--- config.mk ---
export PLATFORM = asap7
export DESIGN_NAME = stream_mux_arb
export DESIGN_NICKNAME = d
export VERILOG_FILES = /design/src/rtl/stream_mux_arb.sv
export SDC_FILE = /design/constraint.sdc
export NUM_CORES = 1
export LEC_CHECK = 0
export BUFFER_PORTS_ARGS = -buffer_cell BUFx4_ASAP7_75t_R
export CAP_MARGIN = 10
export CORE_MARGIN = 2
export CORE_UTILIZATION = 50
export CORNER = TC
export DETAILED_ROUTE_END_ITERATION = 12
export GPL_TIMING_DRIVEN = 0
export PLACE_DENSITY = 0.87
export SLEW_MARGIN = 10
export SYNTH_ARGS = -nofsm -noshare
export SYNTH_HDL_FRONTEND = slang
export SYNTH_SLANG_ARGS = --single-unit
--- constraint.sdc ---
# times in ps, capacitances in fF
create_clock -name clk -period 840 [get_ports clk]
set_input_delay 84 -clock clk [delete_from_list [all_inputs] [get_ports clk]]
set_output_delay 84 -clock clk [all_outputs]
set_load 0.5 [all_outputs]
--- src/rtl/stream_mux_arb.sv ---
// N-to-1 valid/ready stream mux with round-robin, fixed-priority or
// forced arbitration feeding a single-entry registered output stage.
module stream_mux_arb #(
    parameter int WIDTH = 32,
    parameter int N     = 4,
    parameter int MODE  = 0,
    parameter int SELW  = $clog2(N)
) (
    input  logic                 clk,
    input  logic                 rst_n,
    input  logic [N*WIDTH-1:0]   in_data,
    input  logic [N-1:0]         in_valid,
    output logic [N-1:0]         in_ready,
    input  logic                 force_en,
    input  logic [SELW-1:0]      force_sel,
    output logic [WIDTH-1:0]     out_data,
    output logic [SELW-1:0]      out_sel,
    output logic                 out_valid,
    input  logic                 out_ready
);

    logic [SELW-1:0]  ptr;
    logic [SELW-1:0]  grant;
    logic [SELW-1:0]  hi_idx;
    logic [SELW-1:0]  lo_idx;
    logic [SELW-1:0]  nxt_ptr;
    logic [N-1:0]     elig;
    logic             hi_found;
    logic             can_acc;
    logic             xfer;
    logic [WIDTH-1:0] sel_data;
    int               start;

    always_comb begin
        elig = '0;
        for (int i = 0; i < N; i++) begin
            if (force_en)
                elig[i] = in_valid[i] && (force_sel == SELW'(i));
            else
                elig[i] = in_valid[i];
        end
    end

    // Rotating scan: first eligible at or above start, else lowest overall.
    always_comb begin
        start    = (MODE == 0) ? int'(ptr) : 0;
        hi_idx   = '0;
        lo_idx   = '0;
        hi_found = 1'b0;
        for (int i = N - 1; i >= 0; i--) begin
            if (elig[i]) begin
                lo_idx = SELW'(i);
                if (i >= start) begin
                    hi_idx   = SELW'(i);
                    hi_found = 1'b1;
                end
            end
        end
        grant = hi_found ? hi_idx : lo_idx;
    end

    always_comb begin
        sel_data = '0;
        for (int i = 0; i < N; i++) begin
            if (grant == SELW'(i))
                sel_data = in_data[i*WIDTH +: WIDTH];
        end
    end

    assign can_acc = !out_valid || out_ready;
    assign nxt_ptr = (grant == SELW'(N - 1)) ? '0 : grant + 1'b1;

    always_comb begin
        in_ready = '0;
        if (rst_n && can_acc && (|elig))
            in_ready[grant] = 1'b1;
    end

    assign xfer = |in_ready;

    always_ff @(posedge clk or negedge rst_n) begin
        if (!rst_n) begin
            out_valid <= 1'b0;
            out_data  <= '0;
            out_sel   <= '0;
            ptr       <= '0;
        end else if (xfer) begin
            out_valid <= 1'b1;
            out_data  <= sel_data;
            out_sel   <= grant;
            if (MODE == 0 || force_en)
                ptr <= nxt_ptr;
        end else if (out_ready) begin
            out_valid <= 1'b0;
        end
    end

endmodule

==> results of run 1 <==
-- power breakdown --
| part | leakage (nW) | internal [W] | switching (W) |
|---|---|---|---|
| Sequential | 6.24 | 0.0000736 | 0.00000673 |
| Clock | 0.648 | 0.0000111 | 0.0000172 |
| Combinational | 44.3 | 0.000102 | 0.0000629 |
-- metrics by stage --
step | cells | setup WS (ps)
floorplan | 367 | 477.8
global placement | 607 | 407.9
detailed placement | 607 | 403.7
CTS | 613 | 401.2
global route | 613 | 386.4
finish | 613 | 397.9
-- worst max-delay path: stages (launching register included) --
cell         delay [ps]
DFFASRHQNx1          84
AND2x2               32
AO32x1               35
AOI211x1             31
BUFx3                36
BUFx3                32
AND3x1               28
BUFx4                24
-- per-layer routing --
metal | vias to the layer above | wire, um | share of wire
M5 | 0 | 170 | 0.12
M2 | 1974 | 434 | 0.31
M1 | 1523 | - | -
M4 | 120 | 206 | 0.15
M7 | - | 0 | 0
M3 | 389 | 585 | 0.42
M6 | 0 | 0 | 0
-- registers in the layout, summed over array words and instances, names as in the netlist --
signal / flops
ptr: 2
out_valid: 1
out_data: 32
out_sel: 2
-- path summary, 6_finish.rpt --
path | endpoint | slack [ps] | cells after the start
max | in_ready[2] | 398 | 7
min | out_data[9] | 37 | 1
max reg2reg | out_data[16] | 515 | 7
min reg2reg | out_valid | 63 | 1
max in group asynchronous | out_valid | 767 | 1
min in group clk | out_valid | 42 | 2
-- cells by family after synthesis --
family | share of synthesized area
AO/OA/AOI/OAI | 0.3209
flip-flops | 0.3453
XOR/XNOR | 0.003948
other | 0.001077
buffers and inverters | 0.09117
AND/OR/NAND/NOR | 0.2376
-- cell usage in the layout, fill, tap and decap left out --
cell type and n:
AND3x1 2, AO32x1 4, TIEHIx1 37, BUFx10 1, AO21x2 2, NAND2x1 2, BUFx6f 2, INVx1 38
AO21x1 70, AND2x2 102, INVx2 1, BUFx2 21, OAI21x1 4, NOR2x1 1, XNOR2x2 1, AOI211x1 1
AO211x2 1, AO221x1 32, AND2x4 1, BUFx4 176, NOR2x2 1, BUFx3 6, DFFASRHQNx1 37, AOI21x1 6
-- layout make-up --
class / instances / area share
buffer: 24 / 0.03168
tie: 37 / 0.02586
tap: 64 / 0.02982
multi-input combinational: 230 / 0.3650
inverter: 39 / 0.02749
timing repair buffer: 176 / 0.2870
sequential: 37 / 0.2241
clock buffer: 6 / 0.009085
==> results.json, run 1 <==
{
  "status": "complete, no violations",
  "hold_ws_ps": 37.48,
  "synthCells": 331,
  "grt_max_degree": 39,
  "post-route-drc-count": 0,
  "drv_slew": 0,
  "place_area_sq_um": 62.02,
  "grtUsagem2": 0.1926,
  "tightest_slew_ps": 103.8,
  "dieArea_sq_um": 169.3,
  "cts_resized": 0,
  "power_density_nw_per_um2": 4372,
  "via_per_inst": 6.535,
  "power.total_w": 0.0002737,
  "end_kind": "output pin",
  "grt_util_m4": 0.04807,
  "fin_skew_ps": 4.515,
  "dp_hpwl_mm": 1.172,
  "start_util": 0.5277,
  "drive_gt1_frac": 0.5738,
  "hold_path.class": "primary input to asynchronous set/reset pin",
  "insertion_delay_ps": 53,
  "layout.nets": 688,
  "r2r_start": "ptr[0]",
  "max_cap_viol_count": 0,
  "top_usage_layer": "M2",
  "die_x_um": 13.01,
  "cts_buffers": 5,
  "synthTopCellsByCount": "AND2x2, AO21x1, INVx1, DFFASRHQNx1, AO221x1",
  "synth.most_common_cell": "AND2x2",
  "max_slew_margin": 0.6756,
  "final_area_sq_um": 62.59,
  "rsz0062_at_grt": "false",
  "fin_crit_ps": 442.1,
  "grt_pass1_wl_mm": 2.046,
  "synth.area.top_cells": "DFFASRHQNx1, AND2x2, AO21x1",
  "first_pass_iters": 4,
  "place.gp.congestion": 0.5870,
  "use_m3": 0.1754,
  "synth_ff_type": "DFFASRHQNx1",
  "startpoint": "ptr[0]",
  "synthArstFlopShare": 1.000,
  "crit_path_max_fanout": 10,
  "yosysSeqAreaShare": 0.3453,
  "ys_warn_count": 1,
  "portBuffers": 176,
  "wire_per_inst_um": 2.277,
  "n_fill_cell": 390,
  "clk_pin_slew_ps": 35,
  "period_share": 0.5263,
  "drt_iter0_markers": 69,
  "numClockSinks": 37,
  "core_area_sq_um": 76.98,
  "drtAntennaViolNets": 0,
  "clk_path_buf_depth": 2,
  "vias": 4006,
  "max_freq_ghz": 2.262,
  "regArea_sq_um": 14.03,
  "critPathRequiredTime_ps": 756,
  "grt_usage": 0.09692,
  "gr-total-overflow": 0,
  "path_class": "flop to output pin",
  "yosysTopAreaCell": "DFFASRHQNx1",
  "ys_ff_latch": 37,
  "multiInputGateArea_sq_um": 22.85,
  "crit_path_start_kind": "flop",
  "fin_util": 0.8131,
  "synth_area_sq_um": 40.62,
  "cts_tree": "built",
  "vdd_ir_drop_max_v": 0.001294,
  "tns_ps": 0,
  "rows": 32,
  "cts_hold_buf": 0,
  "diodes": 0,
  "io_pins": 177,
  "die_y_um": 13.01,
  "p_leak_nw": 51.22,
  "synth_top_area_frac": 0.3453,
  "grt_pass1_vias": 3915,
  "h-tree-depth": 2,
  "worstPathArrival_ps": 358,
  "hold_violations": 0,
  "ys_types": 22,
  "setup_viol": 0,
  "postCtsSetupBuffers": 0,
  "finalWirelength_mm": 1.396,
  "syn2layout_area_growth_pct": 54.09,
  "syn_avg_cell_area_sq_um": 0.1227,
  "cts-root-buf": "BUFx2"
}
No activity file was read; power rests on OpenSTA's default activity.
==> inputs of run 2 (changes only) <==
--- a/config.mk
+++ b/config.mk
@@ -8,11 +8,11 @@
 export BUFFER_PORTS_ARGS = -buffer_cell BUFx4_ASAP7_75t_R
 export CAP_MARGIN = 10
 export CORE_MARGIN = 2
-export CORE_UTILIZATION = 50
+export CORE_UTILIZATION = 47
 export CORNER = TC
 export DETAILED_ROUTE_END_ITERATION = 12
 export GPL_TIMING_DRIVEN = 0
-export PLACE_DENSITY = 0.87
+export PLACE_DENSITY = 0.83
 export SLEW_MARGIN = 10
 export SYNTH_ARGS = -nofsm -noshare
 export SYNTH_HDL_FRONTEND = slang
==> constraint.sdc (replaced) <==
# times in ps, capacitances in fF
create_clock -name clk -period 410 [get_ports clk]
set_input_delay 41 -clock clk [delete_from_list [all_inputs] [get_ports clk]]
set_output_delay 41 -clock clk [all_outputs]
set_load 0.5 [all_outputs]
==> run 2 against run 1 <==
  * Clock power rose to 2.6 times the previous value
  * Critical path depth did not move
  * Highest routed layer unchanged
  * Utilization shrank 4.4 points
  * Register-to-register slack got worse by 420 ps
==> results.json, run 2 (same netlist as run 1, synthesis figures left out) <==
{
  "post-route-drc-count": 0,
  "r2r-end": "out_data[20]",
  "tightest_slew_ps": 114.3,
  "critPathRequiredTime_ps": 369,
  "hold_violations": 0,
  "rrSetupSlack_ps": 94,
  "crit_path_max_fanout": 10,
  "drive_gt1_frac": 0.5784,
  "first_pass_iters": 4,
  "regArea_sq_um": 14.03,
  "grt_usage": 0.09385,
  "clk_path_buf_depth": 2,
  "max_slew_margin": 0.6427,
  "drt_iter0_markers": 58,
  "multiInputGateArea_sq_um": 22.85,
  "finalWirelength_mm": 1.427,
  "reg2reg_depth": 7,
  "max_freq_ghz": 2.543,
  "via_per_inst": 6.470,
  "status": "complete, no violations",
  "p_leak_nw": 52.02,
  "final_common_cell": "BUFx4",
  "drtAntennaViolNets": 0,
  "wire_per_inst_um": 2.298,
  "power.total_w": 0.0005785,
  "h-tree-depth": 2,
  "power_density_nw_per_um2": 9144,
  "hold_ws_ps": 7.214,
  "largest_reg_flops": 32,
  "hold_path.class": "primary input to asynchronous set/reset pin",
  "crit_path_start_kind": "flop",
  "grt_pass1_vias": 3927,
  "largest_register": "out_data",
  "grt_max_degree": 39,
  "rows": 33,
  "syn2layout_area_growth_pct": 55.74,
  "end_kind": "output pin",
  "cts_buffers": 5,
  "drv_slew": 0,
  "top_usage_layer": "M2",
  "place.gp.congestion": 0.5585,
  "use_m3": 0.1718,
  "r2r_start": "ptr[0]",
  "top_regs": "out_data x32, out_sel x2, ptr x2",
  "period_share": 0.9592,
  "vias": 4018,
  "io_pins": 177,
  "start_util": 0.4937,
  "n_fill_cell": 476,
  "diodes": 0,
  "die_x_um": 13.30,
  "max_cap_viol_count": 0,
  "rsz0062_at_grt": "false",
  "core_area_sq_um": 82.27,
  "portBuffers": 176,
  "layout_common_cells": "BUFx4, AND2x2, AO21x1",
  "die_y_um": 13.30,
  "clk_pin_slew_ps": 37,
  "setup_viol": 0,
  "layout.nets": 692,
  "dp_hpwl_mm": 1.176,
  "cts-root-buf": "BUFx2",
  "grt_pass1_wl_mm": 2.121,
  "numClockSinks": 37,
  "grt_util_m4": 0.05474,
  "worstPathArrival_ps": 352,
  "cts_tree": "built",
  "fin_skew_ps": 5.037,
  "fin_crit_ps": 393.3,
  "vdd_ir_drop_max_v": 0.002890,
  "tns_ps": 0,
  "dieArea_sq_um": 176.8,
  "gr-total-overflow": 0,
  "grtUsagem2": 0.1873,
  "insertion_delay_ps": 54,
  "path_class": "flop to output pin"
}
-- run 2: cell types whose count changed in the layout (fill, tap and decap cells not counted) --
cell    change
BUFx3       +3
BUFx2       +2
BUFx10      +1
-- run 2: where the power goes --
part / internal (W) / switching [W]
clock: 0.0000351 / 0.0000373
sequential: 0.000151 / 0.0000133
combinational: 0.000212 / 0.000130
total: 0.000397 / 0.000181
-- run 2: how the worst max path moves through the flow --
stage                         to     start  cells after the start
floorplan           out_data[20]    ptr[0]                      7
global placement     in_ready[1]  force_en                     10
detailed placement   in_ready[1]  force_en                     10
CTS                  in_ready[2]    ptr[0]                      7
global route         in_ready[2]    ptr[0]                      7
finish               in_ready[2]    ptr[0]                      7
-- run 2: what timing repair did --
action                                 CTS  global route
resized for setup                        0             1
setup endpoints to repair                0             1
endpoints found under the hold margin    6             0
setup buffers                            0             2
hold buffers                             2             0
-- run 2: layout make-up --
| cell class | count | area share |
|---|---|---|
| multi-input cells | 230 | 0.3611 |
| repair buffers | 180 | 0.2890 |
| flip-flops and latches | 37 | 0.2217 |
| plain buffers | 24 | 0.03157 |
| well taps | 66 | 0.03042 |
| inverters | 39 | 0.02720 |
| tie cells | 37 | 0.02558 |
| clock buffers | 8 | 0.01337 |
-- run 2: through the flow --
stage	worst slack, ps	area (sq um)	cells	util
floorplan	122.3	42.19	367	-
global placement	63.61	62.08	609	0.7546
detailed placement	60.76	62.08	609	0.7546
CTS	5.958	63.07	619	0.7666
global route	1.495	63.26	621	0.7689
finish	16.75	63.26	621	0.7689
-- run 2: critical path, cell delays in order, from the launching register on --
cell and delay, ps:
DFFASRHQNx1 78, AND2x2 29, AO32x1 36, AOI211x1 32, BUFx3 37, BUFx3 31, AND3x1 28, BUFx4 24
-- run 2: layer usage --
layer,wire [um],part of all wire,up-vias
M1,-,-,1533
M4,214,0.15,103
M2,468,0.33,2022
M5,135,0.095,0
M7,0,0,-
M6,0,0,0
M3,608,0.43,360
==> inputs of run 3 (changes only) <==
==> constraint.sdc (replaced) <==
# times in ps, capacitances in fF
create_clock -name clk -period 410 [get_ports clk]
set_input_delay 82 -clock clk [delete_from_list [all_inputs] [get_ports clk]]
set_output_delay 82 -clock clk [all_outputs]
set_load 0.5 [all_outputs]
==> run 3 against run 2 <==
  * Combinational power about the same
  * Worst hold slack better by 28 ps
  * First-iteration DRC count stayed put
  * Utilization is 0.27 points higher
  * Register-to-register slack worse by 25 ps
  * Sequential power barely moved
  * Clock skew down 0.14 ps
  * Total power barely moved
  * Critical endpoint unchanged
  * Largest cell class unchanged
  * Clock power down 1%
  * Critical path depth shrank 1
==> results.json, run 3 (same netlist as run 1, synthesis figures left out) <==
{
  "portBuffers": 176,
  "die_x_um": 13.30,
  "syn2layout_area_growth_pct": 56.28,
  "path_class": "flop to output pin",
  "max_cap_viol_count": 0,
  "clk_path_buf_depth": 2,
  "core_area_sq_um": 82.27,
  "cts_tree": "built",
  "max_slew_margin": 0.6739,
  "wire_per_inst_um": 2.276,
  "fin_skew_ps": 4.900,
  "via_per_inst": 6.443,
  "layout_common_cells": "BUFx4, AND2x2, AO21x1",
  "insertion_delay_ps": 54,
  "tns_ps": 0,
  "fin_util": 0.7716,
  "crit_path_max_fanout": 11,
  "final_area_sq_um": 63.48,
  "layout.nets": 694,
  "drive_gt1_frac": 0.5799,
  "worstPathArrival_ps": 316,
  "slowest_delay_ps": 82,
  "post-route-drc-count": 0,
  "largest_reg_flops": 32,
  "grt_max_degree": 39,
  "multiInputGateArea_sq_um": 22.85,
  "cts_buffers": 5,
  "h-tree-depth": 2,
  "io_pins": 177,
  "place.gp.congestion": 0.5585,
  "drt_iter0_markers": 58,
  "gr-total-overflow": 0,
  "crit_path_start_kind": "flop",
  "setup_viol": 0,
  "start_util": 0.4937,
  "largest_register": "out_data",
  "grt_pass1_wl_mm": 2.113,
  "cts_hold_buf": 0,
  "numClockSinks": 37,
  "period_share": 0.9698,
  "first_pass_iters": 4,
  "dieArea_sq_um": 176.8,
  "p_leak_nw": 52.56,
  "dp_cells": 609,
  "vias": 4014,
  "power.total_w": 0.0005790,
  "final_cells": 623,
  "crit_family": "flip-flops",
  "hold_path.class": "primary input to asynchronous set/reset pin",
  "fin_crit_ps": 397.6,
  "max_freq_ghz": 2.515,
  "hold_violations": 0,
  "critPathSlowestCell": "DFFASRHQNx1",
  "regArea_sq_um": 14.03,
  "cts_resized": 0,
  "place_area_sq_um": 62.08,
  "grt_usage": 0.09343,
  "end_kind": "output pin",
  "vdd_ir_drop_max_v": 0.002876,
  "path_cells": "AND2x2, AO32x1, AOI211x1, BUFx3, AND3x1, BUFx4",
  "rsz0062_at_grt": "false",
  "dp_hpwl_mm": 1.176,
  "cts-root-buf": "BUFx2",
  "drv_slew": 0,
  "top_regs": "out_data x32, out_sel x2, ptr x2",
  "grt_pass1_vias": 3909,
  "rows": 33,
  "drtAntennaViolNets": 0,
  "n_fill_cell": 474,
  "critPathRequiredTime_ps": 328,
  "diodes": 0,
  "final_common_cell": "BUFx4",
  "path_buf_inv": 2,
  "tightest_slew_ps": 104.4,
  "status": "complete, no violations",
  "die_y_um": 13.30,
  "finalWirelength_mm": 1.418,
  "clk_pin_slew_ps": 36,
  "power_density_nw_per_um2": 9121
}
-- run 3: cell count changes in the layout (fill, tap and decap cells not counted), sizes merged --
cell and delta:
BUF +2
-- run 3: repair_timing --
item,4_1_cts,5_1_grt
pin swaps,1,3
setup buffers,2,7
setup endpoints to repair,4,3
-- run 3: power by group --
part	switching, W	internal, W
registers	0.0000136	0.000151
clock network	0.0000366	0.0000351
logic	0.000130	0.000213
-- run 3: routing by layer --
layer / GRT usage / vias up / wire length [um]
M5: 0.05082 / 0 / 135
M4: 0.05585 / 100 / 219
M1: - / 1537 / -
M6: 0 / 0 / 0
M2: 0.1853 / 2013 / 460
M3: 0.1708 / 364 / 602
M7: 0 / - / 0
-- run 3: cell type report --
cell class,count,area share
Multi-Input combinational cell,230,0.3599
Timing Repair Buffer,185,0.2954
Sequential cell,37,0.2209
Tap cell,66,0.03032
Buffer,21,0.02756
Inverter,39,0.02710
Tie cell,37,0.02549
Clock buffer,8,0.01332
-- run 3: path summary, 6_finish.rpt --
path / from / endpoint / slack (ps) / cells past startpoint
setup reg to reg: ptr[0] / out_data[16] / 69 / 8
hold / removal: rst_n / out_data[19] / 35 / 1
max in group asynchronous: rst_n / out_data[3] / 340 / 1
setup / recovery: ptr[0] / in_ready[2] / 12 / 6
hold reg to reg: out_valid / out_valid / 63 / 1
min in group clk: out_ready / out_valid / 40 / 2
-- run 3: worst reg2reg max path: stages, from the launching register on --
cell,delay [ps]
DFFASRHQNx1,82
AND2x2,33
AO32x1,36
AOI211x1,23
BUFx3,33
BUFx3,31
BUFx3,31
AO21x1,26
AO221x1,30
-- run 3: stage by stage --
step / hold WS [ps] / setup WS [ps]
2_1_floorplan: 60.84 / 51.78
3_3_place_gp: 63.29 / -18.39
3_5_place_dp: 64.75 / -21.24
4_1_cts: 38.40 / -4.118
5_1_grt: 35.46 / 1.076
6_report: 34.83 / 12.40
